===== src/rtl/prim_cipher_pkg.sv =====
// Shared cipher primitives: PRESENT 4-bit S-boxes plus the substitution/permutation
// round functions and FSM encoding used by the round-serial diffusion block.
package prim_cipher_pkg;

    localparam int SpMaxWidth = 256;

    typedef logic [SpMaxWidth-1:0]         sp_vec_t;
    typedef logic [$clog2(SpMaxWidth)-1:0] sp_idx_t;

    localparam logic [15:0][3:0] PRESENT_SBOX4 = {
        4'h2, 4'h1, 4'h7, 4'h4, 4'h8, 4'hF, 4'hE, 4'h3,
        4'hD, 4'hA, 4'h0, 4'h9, 4'hB, 4'h6, 4'h5, 4'hC
    };

    localparam logic [15:0][3:0] PRESENT_SBOX4_INV = {
        4'hA, 4'h9, 4'h7, 4'h0, 4'h3, 4'h6, 4'h4, 4'hB,
        4'hD, 4'h2, 4'h1, 4'hC, 4'h8, 4'hF, 4'hE, 4'h5
    };

    typedef enum logic [1:0] {
        SpIdle = 2'd0,
        SpRun  = 2'd1,
        SpDone = 2'd2
    } sp_iter_state_e;

    // Vectors are carried zero-padded to SpMaxWidth; only the low `width` bits are meaningful.
    function automatic sp_vec_t sp_enc_round(input sp_vec_t state, input sp_vec_t key,
                                             input int width);
        sp_vec_t x, y, z;
        x = state ^ key;
        for (int k = 0; k < SpMaxWidth / 4; k++) begin
            if (k < width / 4) begin
                x[sp_idx_t'(4 * k) +: 4] = PRESENT_SBOX4[x[sp_idx_t'(4 * k) +: 4]];
            end
        end
        y = '0;
        for (int k = 0; k < SpMaxWidth; k++) begin
            if (k < width) y[sp_idx_t'(width - 1 - k)] = x[sp_idx_t'(k)];
        end
        z = '0;
        for (int k = 0; k < SpMaxWidth / 2; k++) begin
            if (k < width / 2) begin
                z[sp_idx_t'(k)]             = y[sp_idx_t'(2 * k)];
                z[sp_idx_t'(k + width / 2)] = y[sp_idx_t'(2 * k + 1)];
            end
        end
        if ((width % 2) == 1) z[sp_idx_t'(width - 1)] = y[sp_idx_t'(width - 1)];
        return z;
    endfunction

    function automatic sp_vec_t sp_dec_round(input sp_vec_t state, input sp_vec_t key,
                                             input int width);
        sp_vec_t x, y, z;
        x = state ^ key;
        y = '0;
        for (int k = 0; k < SpMaxWidth / 2; k++) begin
            if (k < width / 2) begin
                y[sp_idx_t'(2 * k)]     = x[sp_idx_t'(k)];
                y[sp_idx_t'(2 * k + 1)] = x[sp_idx_t'(k + width / 2)];
            end
        end
        if ((width % 2) == 1) y[sp_idx_t'(width - 1)] = x[sp_idx_t'(width - 1)];
        z = '0;
        for (int k = 0; k < SpMaxWidth; k++) begin
            if (k < width) z[sp_idx_t'(width - 1 - k)] = y[sp_idx_t'(k)];
        end
        for (int k = 0; k < SpMaxWidth / 4; k++) begin
            if (k < width / 4) begin
                z[sp_idx_t'(4 * k) +: 4] = PRESENT_SBOX4_INV[z[sp_idx_t'(4 * k) +: 4]];
            end
        end
        return z;
    endfunction

endpackage


===== src/rtl/prim_subst_perm_round.sv =====
// Combinational stage applying RoundsPerCycle substitution/permutation rounds,
// direction chosen at run time.
module prim_subst_perm_round
    import prim_cipher_pkg::*;
#(
    parameter int DataWidth      = 64,
    parameter int RoundsPerCycle = 1
) (
    input  logic [DataWidth-1:0] state,
    input  logic [DataWidth-1:0] key,
    input  logic                 decrypt,
    output logic [DataWidth-1:0] result
);

    if (DataWidth > SpMaxWidth || DataWidth < 2) begin : g_width_check
        $error("DataWidth out of supported range");
    end

    sp_vec_t acc;
    sp_vec_t key_ext;

    assign key_ext = SpMaxWidth'(key);

    always_comb begin
        acc = SpMaxWidth'(state);
        for (int r = 0; r < RoundsPerCycle; r++) begin
            acc = decrypt ? sp_dec_round(acc, key_ext, DataWidth)
                          : sp_enc_round(acc, key_ext, DataWidth);
        end
        result = acc[DataWidth-1:0];
    end

endmodule


===== src/rtl/prim_subst_perm_iter.sv =====
// Round-serial, handshaked substitution/permutation diffusion: RoundsPerCycle rounds
// per clock on a captured state/key, result held until accepted.
module prim_subst_perm_iter
    import prim_cipher_pkg::*;
#(
    parameter int DataWidth      = 64,
    parameter int NumRounds      = 31,
    parameter int RoundsPerCycle = 1
) (
    input  logic                 clk_i,
    input  logic                 rst_i,
    input  logic                 clear_i,
    input  logic                 req_valid_i,
    output logic                 req_ready_o,
    input  logic                 decrypt_i,
    input  logic [DataWidth-1:0] data_i,
    input  logic [DataWidth-1:0] key_i,
    output logic                 rsp_valid_o,
    input  logic                 rsp_ready_i,
    output logic [DataWidth-1:0] data_o,
    output logic                 busy_o
);

    localparam int NumCycles = NumRounds / RoundsPerCycle;
    localparam int CntW      = $clog2(NumCycles + 1);
    localparam logic [CntW-1:0] LastCnt = CntW'(NumCycles - 1);

    if (NumRounds < 1 || RoundsPerCycle < 1 || (NumRounds % RoundsPerCycle) != 0) begin : g_param_check
        $error("RoundsPerCycle must divide NumRounds");
    end

    sp_iter_state_e fsm_q, fsm_d;

    logic [DataWidth-1:0] state_p0;
    logic [DataWidth-1:0] key_p0;
    logic                 mode_p0;
    logic [CntW-1:0]      cnt_p0;
    logic [DataWidth-1:0] round_out;
    logic                 accept;
    logic                 last;

    assign accept = req_valid_i & req_ready_o & ~clear_i;
    assign last   = (fsm_q == SpRun) && (cnt_p0 == LastCnt);

    prim_subst_perm_round #(
        .DataWidth      (DataWidth),
        .RoundsPerCycle (RoundsPerCycle)
    ) u_round (
        .state   (state_p0),
        .key     (key_p0),
        .decrypt (mode_p0),
        .result  (round_out)
    );

    always_ff @(posedge clk_i or posedge rst_i) begin
        if (rst_i) fsm_q <= SpIdle;
        else       fsm_q <= fsm_d;
    end

    always_comb begin
        fsm_d = fsm_q;
        if (clear_i) begin
            fsm_d = SpIdle;
        end else begin
            unique case (fsm_q)
                SpIdle:  if (req_valid_i) fsm_d = SpRun;
                SpRun:   if (cnt_p0 == LastCnt) fsm_d = SpDone;
                SpDone:  if (rsp_ready_i) fsm_d = req_valid_i ? SpRun : SpIdle;
                default: fsm_d = SpIdle;
            endcase
        end
    end

    // Ready depends on rsp_ready_i only, so upstream never sees a valid->ready loop.
    always_comb begin
        req_ready_o = 1'b0;
        rsp_valid_o = 1'b0;
        busy_o      = 1'b0;
        unique case (fsm_q)
            SpIdle:  req_ready_o = 1'b1;
            SpRun:   busy_o      = 1'b1;
            SpDone: begin
                rsp_valid_o = 1'b1;
                req_ready_o = rsp_ready_i;
            end
            default: ;
        endcase
    end

    // --- capture / round iteration / result stage ---
    always_ff @(posedge clk_i or posedge rst_i) begin
        if (rst_i) begin
            state_p0 <= '0;
            key_p0   <= '0;
            mode_p0  <= 1'b0;
            cnt_p0   <= '0;
            data_o   <= '0;
        end else if (clear_i) begin
            state_p0 <= '0;
            key_p0   <= '0;
            mode_p0  <= 1'b0;
            cnt_p0   <= '0;
            data_o   <= '0;
        end else if (accept) begin
            state_p0 <= data_i;
            key_p0   <= key_i;
            mode_p0  <= decrypt_i;
            cnt_p0   <= '0;
        end else if (fsm_q == SpRun) begin
            state_p0 <= round_out;
            cnt_p0   <= cnt_p0 + 1'b1;
            if (last) data_o <= round_out ^ key_p0;
        end
    end

endmodule


===== config.mk =====
export PLATFORM = asap7
export DESIGN_NAME = prim_subst_perm_iter
export DESIGN_NICKNAME = d
export VERILOG_FILES = /design/src/rtl/prim_cipher_pkg.sv /design/src/rtl/prim_subst_perm_round.sv /design/src/rtl/prim_subst_perm_iter.sv
export SDC_FILE = /design/constraint.sdc
export NUM_CORES = 1
export LEC_CHECK = 0
export BUFFER_PORTS_ARGS = -buffer_cell BUFx2_ASAP7_75t_R
export CORE_MARGIN = 1.5
export CORE_UTILIZATION = 47
export CORNER = WC
export DETAILED_ROUTE_END_ITERATION = 16
export PLACE_DENSITY = 0.68
export SYNTH_ARGS = -nofsm -noshare
export SYNTH_HDL_FRONTEND = slang
export SYNTH_SLANG_ARGS = --single-unit

===== constraint.sdc =====
# times in ps, capacitances in fF
create_clock -name clk_i -period 3640 [get_ports clk_i]
set_input_delay 1092 -clock clk_i [delete_from_list [all_inputs] [get_ports clk_i]]
set_output_delay 1092 -clock clk_i [all_outputs]
set_load 1 [all_outputs]

**Word level (Yosys, flattened, before mapping)**

Memories as Yosys holds them, arrays and structs flattened.
Cells that the tools add are included.

- Add/sub/neg operators: 1
- Order comparisons: 32
- Eq/ne operators: 7
- Muxes and demuxes: 56
- Bitwise gates (word level): 5
- Reduce and logical (&&, ||, !) cells: 8

Operator list:

| operator | number |
|---|---|
| $mux W64 | 10 |
| $lt A4 B5 Y1 const B | 32 |
| $mux W4 | 32 |
| $xor A64 B64 Y64 | 2 |
| $mux W5 | 3 |
| $ne A3 B3 Y1 const B | 3 |
| $mux W2 | 4 |
| $pmux W2 S3 | 1 |
| $reduce_and A3 Y1 | 2 |
| $reduce_bool A2 Y1 | 3 |
| $add A5 B1 Y5 const B | 1 |
| $eq A5 B5 Y1 const B | 1 |
| $mux W1 | 5 |
| $reduce_bool A3 Y1 | 1 |
| $and A1 B1 Y1 | 2 |
| $eq A2 B1 Y1 const B | 1 |
| $eq A2 B2 Y1 const B | 1 |
| $logic_not A2 Y1 | 1 |
| $ne A2 B2 Y1 const B | 1 |
| $pmux W1 S2 | 1 |
| $logic_and A1 B1 Y1 | 1 |
| $not A1 Y1 | 1 |

- Bits in registers: 200
- ROM bits: 2048
- Input port bits: 134
- Logic and storage cells: 147
- Memories: 32

Memories:

| name | words | width | read ports | clocked after Yosys merged registers in | write ports | line | text |
|---|---|---|---|---|---|---|---|
| (no name shown) | 16 | 4 | 1 | 0 | 0 | prim_cipher_pkg.sv:69 | `z[sp_idx_t'(4 * k) +: 4] = PRESENT_SBOX4_INV[z[sp_idx_t'(4 * k) +: 4]];` |
| (no name shown) | 16 | 4 | 1 | 0 | 0 | prim_cipher_pkg.sv:69 |  |
| (no name shown) | 16 | 4 | 1 | 0 | 0 | prim_cipher_pkg.sv:69 |  |
| (no name shown) | 16 | 4 | 1 | 0 | 0 | prim_cipher_pkg.sv:33 | `x[sp_idx_t'(4 * k) +: 4] = PRESENT_SBOX4[x[sp_idx_t'(4 * k) +: 4]];` |
| (no name shown) | 16 | 4 | 1 | 0 | 0 | prim_cipher_pkg.sv:33 |  |
| (no name shown) | 16 | 4 | 1 | 0 | 0 | prim_cipher_pkg.sv:33 |  |
| 26 more memories | n/a | n/a | n/a | n/a | n/a | n/a |  |

**Longest topological paths before layout**

Gate-level depths: netlist (run 1).

- Depth in word-level cells: 9
- Mapped depth: 9
- Depth with buffers taken out: 6

**Hierarchy**

From an unflattened synthesis (run 1), not the netlist that was laid out.

- Cells, all modules: 1773
- Area total of the unflattened synthesis: 234.388 µm²

By module, submodules not included:

| module | times used | cells an instance | area each (µm²) |
|---|---|---|---|
| prim_subst_perm_iter | 1 | 1012 | 146.981 |
| prim_subst_perm_round | 1 | 761 | 87.407 |

**Worst setup path before layout (run 1)**

OpenSTA, ideal clock, no wires.

- Kind: input -> output
- Start point: in rsp_ready_i
- End point: out req_ready_o
- Data arrival time: 1125.6 ps
- Required time: 2548.0 ps
- Setup slack: 1422.4 ps
- Cell stages on the path: 1
- Path buffers: 0
- Cells stage by stage: OA21x2

- Word-level cells in the longest chain between the ends: 1

Ends and longest elaborated chain:

| what | line | text |
|---|---|---|
| start: declaration | prim_subst_perm_iter.sv:19 | `input logic rsp_ready_i,` |
| $pmux W1 S2 | prim_subst_perm_iter.sv:79 | `unique case (fsm_q)` |
| end: declaration | prim_subst_perm_iter.sv:14 | `output logic req_ready_o,` |

Every way passes these cells.

**Final worst setup path (run 1)**

Ends and elaborated chain as after synthesis.

==> results.tsv, run 1 <==
metric	value	unit
outcome	completed	
Avg WL per Cell	2.95	um
Post-CTS Hold Fix Bufs	0	
CP endpoint kind	output port	
CP max FO	3	
Hold Startpoint	data_o[57]	
first-pass GRT wire length	9.62	mm
chip height	25.6	um
crit path DAT	1187	ps
Fin. Hold Viols	0	
Resized cells post-CTS	0	
clk slew on worst S/H paths	22	ps
worst-path cell chain	BUFx2, OA21x2, BUFx2	
Seq pwr share	18.6	%
CP max stage delay	37	ps
P_int	149	uW
Slew HR	14.1	%
CTS Buffer Depth	2	
Post-DRT Antenna Nets	0	
Port Buffer Count	200	
pin count of the biggest net entering global routing	74	
Yosys Warn Count	1	
Core Footprint	507	sq um
wl on M2	2.46	mm
grt ovf	0	
Fmax	439	MHz
Inserted Diodes	0	
die area	658	sq um
Worst-Margin Slew	275	ps
# DRC	0	
post-synthesis sequential area ratio	31.5	%
Main synth FF type	DFFASRHQNx1	
Pwr Total	262	uW
max-cap viol count	0	
total track usage	11.9	%
Initial DRC Count	592	
Clock Sink Count	200	
Nets	2197	
routability cong.	0.587	
die width	25.6	um
LEAKAGE	2.61	uW
Clk pwr share	19.4	%
HPWL Detailed	4.82	mm
H-tree depth	4	
# IOs	201	
GR Util M4	3.66	%
WL M4	867	um
Comb pwr share	62.0	%
slowest CP cell	OA21x2	
RSZ-0062 raised after global routing	no	
asr flop ratio synth	100	%
area post-placement	259	sq um
DR vias	19028	
Setup TNS	0	ps
Setup Buffers After CTS	0	
GR Layer Usage M2	29.4	%
wirelength, routed	6.60	mm
TritonRoute pass-1 iters	6	
M3 wire length	3.07	mm
Crit Path Category	in2out	
Sw Share	42.1	%
initial core utilization	47.5	%
most frequent CP cell	BUFx2	
vias in the first global route	16020	
Syn-to-layout area delta	10.6	%
worst-case vdd ir drop	407	uV
Max Clock Skew	11.0	ps
Netlist cell types	42	
CP startpoint	rsp_ready_i	
total CTS buffers	17	
Vias/cell	8.49	
number of synthesized register bits	200	
final setup fails	0	
Worst Path Required	2548	ps
Final Util	52.6	%
post-route cell area	267	sq um
Synth Instances	1782	
CTS tree	built	
Worst Setup Start Kind	primary input	
Tmin final	2279	ps
fraction of final layout cells sized beyond drive strength 1	34.2	%
M3 Usage GRT	22.5	%
Hold Crit Class	reg2reg	
synthesized area	241	sq um
Most Crowded Layer GR	M2	
Slew Limit Fails	0	
PwrDens	984	nW/um^2
Syn Area/Cell	0.135	sq um
num rows	83	
Period Utilization, post-route	62.6	%
Psw	111	uW
clock latency on the worst-skew pair	123	ps
CTS Root Cell	BUFx8	
RR Startpoint	fsm_q[1]	
## power groups by stage
stage | registers (uW) | clock network, uW | logic [uW]
6_report | 48.8 | 50.8 | 163
2_1_floorplan | 48.4 | 0 | 142
5_1_grt | 49.2 | 53.1 | 169
3_3_place_gp | 49.2 | 0 | 159
3_5_place_dp | 49.4 | 0 | 161
4_1_cts | 48.7 | 51.3 | 161
## layout by cell type, fill, tap and decap left out, types with 5 or more instances in the layout
cell,n
AOI211x1,11
OR2x2,10
AO21x1,102
NOR3x1,5
AO32x1,61
BUFx2,213
OR3x1,140
NAND3x1,12
BUFx16f,16
AND2x2,79
AOI21x1,38
DFFASRHQNx1,200
OA211x2,67
OAI21x1,29
AND4x1,33
AO222x2,11
OA21x2,81
AO22x1,70
INVx4,5
XOR2x2,65
AOI22x1,9
TIEHIx1,200
XNOR2x1,38
INVx1,166
NOR2x1,20
AND3x1,73
OR4x1,11
NAND2x1,99
XNOR2x2,125
OAI22x1,5
OR5x1,7
AO221x1,33
OA22x2,5
## layout make-up
cell class	count	area [sq um]
Clock buffer	19	5.55
Inverter	168	7.42
Clock inverter	13	2.22
Timing Repair Buffer	219	16.2
Multi-Input combinational cell	1257	146
Tie cell	200	8.75
Tap cell	166	4.84
Fill cell	2636	240
Sequential cell	200	75.8
## per-layer routing
layer / vias to the layer above / part of all wire, %
M4: 158 / 13
M5: 2 / 3.0
M6: 0 / 0.030
M3: 1481 / 47
M1: 6625 / -
M2: 10762 / 37
M7: - / 0
## Yosys cell counts, types with 29 or more instances
| master | count | area share, % |
|---|---|---|
| INVx1 | 168 | 3.0 |
| XNOR2x2 | 125 | 8.3 |
| AO21x1 | 102 | 3.7 |
| AOI21x1 | 38 | 1.8 |
| AND3x1 | 73 | 2.7 |
| XOR2x2 | 65 | 4.3 |
| OR3x1 | 140 | 5.1 |
| XNOR2x1 | 38 | 2.8 |
| AND4x1 | 33 | 1.4 |
| AO32x1 | 61 | 3.0 |
| BUFx2 | 129 | 3.9 |
| AO22x1 | 70 | 3.8 |
| OA211x2 | 67 | 3.2 |
| OA21x2 | 81 | 3.4 |
| NAND2x1 | 99 | 3.6 |
| OAI21x1 | 29 | 1.4 |
| AO221x1 | 33 | 2.0 |
| AND2x2 | 79 | 2.9 |
| DFFASRHQNx1 | 200 | 31 |
## critical path: cells and delay by family
family / cells / cell delay [ps]
AO/OA/AOI/OAI: 1 / 37
buffers and inverters: 2 / 58
## registers in the layout, indices dropped and copies added (netlist names)
signal    cells
cnt_p0        5
data_o       64
fsm_q         2
key_p0       64
mode_p0       1
state_p0     64
## path summary, 6_finish.rpt
check | slack (ps) | end | depth (start not counted)
max reg2reg | 2886 | state_p0[36] | 7
min in group asynchronous | 1009 | data_o[20] | 2
min reg2reg | 91 | data_o[57] | 1
max | 1361 | req_ready_o | 3
max in group asynchronous | 2248 | key_p0[59] | 4
min | 91 | data_o[57] | 1
## through the flow
step | std cells | setup WS, ps | hold WS (ps)
floorplan | 1981 | 1422 | 79.5
global placement | 2210 | 1361 | 89.0
detailed placement | 2210 | 1361 | 89.0
CTS | 2242 | 1361 | 88.9
global route | 2242 | 1358 | 93.3
finish | 2242 | 1361 | 90.5
## kinds of logic after synthesis
| kind of cell | Yosys count | synth area share, % |
|---|---|---|
| AOI/OAI and AO/OA | 537 | 26.3 |
| and+or+nand+nor | 490 | 18.7 |
| adders and majority gates | 2 | 0.109 |
| xor gates and xnor gates | 228 | 15.4 |
| DFF | 200 | 31.5 |
| buffers and inverters | 324 | 8.03 |
| other | 1 | 0.0182 |
(Power assumes the default switching activity.)
==> inputs of run 2 (changes only) <==
clock period = 2360 ps   (was 3640 ps; I/O delays follow)
==> run 2 against run 1 <==
  * Critical path depth is the same
  * Non-clock buffer count shrank 3
  * Die area is the same
  * Global-route usage shrank 0.086 points
  * Count of clock-buffer cells in the layout grew 1
  * Power grew 54%
  * Sequential power grew 54%
  * First-iteration DRC count grew 7.8%
  * Combinational power grew 53%
  * Register-to-register slack lost 1200 ps
  * Critical endpoint unchanged
==> results.tsv, run 2 (synthesis gave the netlist of run 1 again) <==
metric	value	unit	change
H-tree depth	4		unchanged
CTS tree	built		
total track usage	11.8	%	-0.086 points
Inst Count DP	2207		-0.14%
Core Footprint	507	sq um	unchanged
Port Buffer Count	200		unchanged
Clock Sink Count	200		unchanged
Worst Setup Start Kind	primary input		
Tmin final	1510	ps	
most frequent CP cell	BUFx2		
Seq pwr share	18.5	%	about the same
Worst-Margin Slew	279	ps	+3.91 ps
Slew Limit Fails	0		unchanged
total CTS buffers	17		unchanged
Comb pwr share	61.6	%	-0.4 points
Period Utilization, post-route	64.0	%	
RSZ-0062 raised after global routing	no		
max-cap viol count	0		unchanged
CTS Root Cell	BUFx8		
DR vias	18935		-0.49%
Sw Share	42.0	%	-0.16 points
routability cong.	0.578		-1.5%
Fin. Hold Viols	0		unchanged
num rows	83		unchanged
LEAKAGE	2.62	uW	+0.23%
CP endpoint kind	output port		
HPWL Detailed	4.74	mm	-1.6%
P_int	232	uW	+56%
Setup Buffers After CTS	0		unchanged
slowest CP cell	OA21x2		
Post-CTS Hold Fix Bufs	0		unchanged
crit path DAT	802	ps	-384 ps
Avg WL per Cell	2.91	um	-1.1%
PwrDens	1520	nW/um^2	+54%
grt ovf	0		unchanged
Nets	2194		-0.14%
Max Clock Skew	10.6	ps	-0.377 ps
outcome	completed		
Crit Path Category	in2out		
initial core utilization	47.5	%	unchanged
Initial DRC Count	638		+7.8%
wirelength, routed	6.52	mm	-1.3%
CP bufs+invs	2		unchanged
worst-case vdd ir drop	671	uV	+65%
chip height	25.6	um	unchanged
Final Non-Filler Cells	2239		-0.13%
final setup fails	0		unchanged
Top Registers	data_o (64), key_p0 (64), state_p0 (64)		
first-pass GRT wire length	9.59	mm	-0.29%
CP max FO	3		unchanged
TritonRoute pass-1 iters	4		-2
die area	658	sq um	unchanged
# IOs	201		unchanged
most common cell after layout, fill and taps aside	BUFx2		
Slew HR	12.9	%	-1.2 points
clock latency on the worst-skew pair	123	ps	about the same
Clk pwr share	19.9	%	+0.5 points
Vias/cell	8.46		-0.36%
# DRC	0		unchanged
Resized cells post-CTS	0		unchanged
die width	25.6	um	unchanged
Fmax	662	MHz	
Hold Crit Class	reg2reg		
Inserted Diodes	0		unchanged
worst-path cell chain	BUFx2, OA21x2, BUFx2		
vias in the first global route	16173		+0.96%
CP max stage delay	36	ps	about the same
pin count of the biggest net entering global routing	103		+39%
Worst Path Required	1652	ps	-896 ps
Psw	170	uW	+54%
Post-DRT Antenna Nets	0		unchanged
Syn-to-layout area delta	10.6	%	about the same
Setup TNS	0	ps	unchanged
delay-heaviest family, CP	buffers and inverters		
highest-count cells in the layout ignoring fill and taps	BUFx2, DFFASRHQNx1, TIEHIx1, INVx1, OR3x1		
clk slew on worst S/H paths	22	ps	about the same
fraction of final layout cells sized beyond drive strength 1	34.2	%	-0.095 points
CTS Buffer Depth	2		unchanged
## run 2: cell types whose count changed in the layout (fill, tap and decap cells not counted), sizes merged
cell     delta
BUF         -2
CKINVDC     -1
## run 2: layout make-up
type	count	area (sq um)
multi-input combinational	1257	146
fill	2684	241
tie	200	8.75
sequential	200	75.8
clock inverter	12	1.91
tap	166	4.84
clock buffer	20	5.89
timing repair buffer	216	16.1
inverter	168	7.42
## run 2: worst paths after layout
check	slack, ps	depth (start not counted)	from	endpoint
max in group asynchronous	1387	4	rst_i	state_p0[35]
hold reg to reg	88	1	data_o[57]	data_o[57]
setup reg to reg	1642	8	fsm_q[0]	state_p0[2]
min in group asynchronous	621	2	rst_i	data_o[20]
setup / recovery	850	3	rsp_ready_i	req_ready_o
hold / removal	88	1	data_o[57]	data_o[57]
## run 2: power by group through the flow
stage / clock, uW / combinational, uW / sequential [uW]
after floorplan: 0 / 219 / 74.5
after global placement: 0 / 244 / 75.9
after detailed placement: 0 / 246 / 75.9
after CTS: 81.1 / 247 / 75.0
after global routing: 83.6 / 259 / 75.8
final: 80.5 / 249 / 75.1
## run 2: stage by stage
stage	total power (uW)	area, sq um	hold WS [ps]	setup slack [ps]	utilization, %
finish	405	267	88.5	850	52.6
global route	418	267	88.6	846	52.6
CTS	403	267	87.5	849	52.6
detailed placement	322	259	87.6	850	51.0
global placement	319	259	87.5	850	51.0
floorplan	293	250	79.5	686	-
## run 2: layer usage
layer	up-vias	GRT usage, %	wire [um]
M7	-	0	0
M6	0	0	0
M5	0	2.63	181
M4	139	3.65	800
M3	1421	22.0	3010
M2	10751	29.8	2530
M1	6624	-	-
==> inputs of run 3 (changes only) <==
PLACE_DENSITY = 0.7   (was 0.68)
clock period = 1370 ps   (was 2360 ps; I/O delays follow)
==> run 3 against run 2 <==
  * Largest cell class unchanged
  * Power is 72% higher
  * Clock skew is 3.9 ps higher
  * Global-route usage hardly changed
  * Highest routed layer unchanged
  * Routed wire length is 1.4% higher
  * Sequential power is 72% higher
  * Clock power is 70% higher
  * Cell area is 0.13% higher
  * First-iteration DRC count is 12% lower
  * Count of clock-buffer cells in the layout is 2 lower
  * Register-to-register slack worse by 1000 ps
  * Die area stayed put
  * Largest power group unchanged
==> results.tsv, run 3 (synthesis gave the netlist of run 1 again) <==
metric	value	unit	change
outcome	completed		
Setup TNS	0	ps	unchanged
chip height	25.6	um	unchanged
reg-to-reg endpoint	data_o[37]		
PwrDens	2610	nW/um^2	+72%
Port Buffer Count	200		unchanged
worst-case hold path end point	data_o[57]		
total track usage	11.8	%	+0.037 points
highest-count cells in the layout ignoring fill and taps	BUFx2, DFFASRHQNx1, TIEHIx1, INVx1, OR3x1		
Slew Limit Fails	0		unchanged
Tmin final	928	ps	
crit path DAT	1009	ps	+207 ps
Post-CTS Hold Fix Bufs	0		unchanged
Post-DRT Antenna Nets	0		unchanged
post-route cell area	267	sq um	+0.13%
final-layout fill cell count	2621		-2.3%
flop2flop setup slack	628	ps	-1015 ps
worst-case vdd ir drop	1030	uV	+53%
Final Non-Filler Cells	2240		+0.045%
Slew HR	11.1	%	-1.7 points
CTS tree	built		
RR Startpoint	mode_p0		
# IOs	201		unchanged
most common cell after layout, fill and taps aside	BUFx2		
RSZ-0062 raised after global routing	no		
LEAKAGE	2.62	uW	about the same
Core Footprint	507	sq um	unchanged
total CTS buffers	17		unchanged
Nets	2195		+0.046%
wirelength, routed	6.61	mm	+1.4%
Syn-to-layout area delta	10.7	%	
Worst-Margin Slew	284	ps	+5.58 ps
Top Registers	data_o (64), key_p0 (64), state_p0 (64)		
CTS Buffer Depth	2		unchanged
Inst Count DP	2208		+0.045%
H-tree depth	4		unchanged
CP endpoint kind	flip-flop		
initial core utilization	47.5	%	unchanged
clock latency on the worst-skew pair	125	ps	+2 ps
Hold Startpoint	data_o[57]		
Period Utilization, post-route	67.7	%	
Register Area	75.8	sq um	unchanged
Vias/cell	8.45		about the same
num rows	83		unchanged
routability cong.	0.599		+3.6%
grt ovf	0		unchanged
area post-placement	259	sq um	about the same
Crit Path Category	in2reg		
Initial DRC Count	559		-12%
Fin. Hold Viols	0		unchanged
clk slew on worst S/H paths	22	ps	about the same
first-pass GRT wire length	9.60	mm	about the same
Min-Delay Path Depth	1		unchanged
Max Clock Skew	14.5	ps	+3.90 ps
Resized cells post-CTS	0		unchanged
area of the multi-input gates	146	sq um	unchanged
DR vias	18929		-0.032%
Clock Sink Count	200		unchanged
die area	658	sq um	unchanged
Worst Setup Start Kind	primary input		
Hold Crit Class	reg2reg		
CTS Root Cell	BUFx8		
Inserted Diodes	0		unchanged
Setup Buffers After CTS	0		unchanged
pin count of the biggest net entering global routing	86		-17%
Worst Path Required	1451	ps	-201 ps
Hold Worst Slack	88.7	ps	+0.235 ps
Avg WL per Cell	2.95	um	+1.3%
final setup fails	0		unchanged
fraction of final layout cells sized beyond drive strength 1	34.2	%	about the same
# DRC	0		unchanged
HPWL Detailed	4.84	mm	+2.1%
max-cap viol count	0		unchanged
Fmax	1080	MHz	
R2R cell count	8		unchanged
die width	25.6	um	unchanged
TritonRoute pass-1 iters	6		+2
vias in the first global route	16115		-0.36%
CP max FO	62		+59
## run 3: cell type report
class	count	share of cell area, %
multi-input combinational	1257	54.6
sequential	200	28.4
timing repair buffer	217	6.04
tie	200	3.28
inverter	168	2.79
clock buffer	18	2.07
tap	166	1.81
clock inverter	14	0.978
## run 3: critical path, stage by stage
cell     delay (ps)
BUFx2            47
INVx1           141
AND2x2          120
BUFx3           129
AO221x1          84
OA21x2           34
## run 3: how the worst max path moves through the flow
stage,startpoint,endpoint,slack (ps),depth (start not counted)
after global placement,clear_i,state_p0[8],349,7
after global routing,clear_i,state_p0[8],423,7
after detailed placement,clear_i,state_p0[8],337,7
final,clear_i,state_p0[41],442,6
after CTS,rsp_ready_i,req_ready_o,453,3
after floorplan,rst_i,cnt_p0[0],490,1
## run 3: stage by stage
| step | power [uW] | utilization [%] | setup WS [ps] |
|---|---|---|---|
| floorplan | 503 | - | 490 |
| global placement | 548 | 51.0 | 349 |
| detailed placement | 554 | 51.0 | 337 |
| CTS | 692 | 52.6 | 453 |
| global route | 717 | 52.6 | 423 |
| finish | 696 | 52.6 | 442 |
## run 3: power breakdown
group,switching [uW],internal (uW)
Clock,63.0,73.9
Sequential,19.5,109
Combinational,213,214
Total,296,397
## run 3: routing by layer
layer | routed length, um | vias up | track usage (%)
M1 | - | 6620 | -
M2 | 2440 | 10610 | 29.3
M3 | 3100 | 1526 | 22.7
M4 | 866 | 173 | 3.13
M5 | 204 | 0 | 3.03
M6 | 0 | 0 | 0
M7 | 0 | - | 0
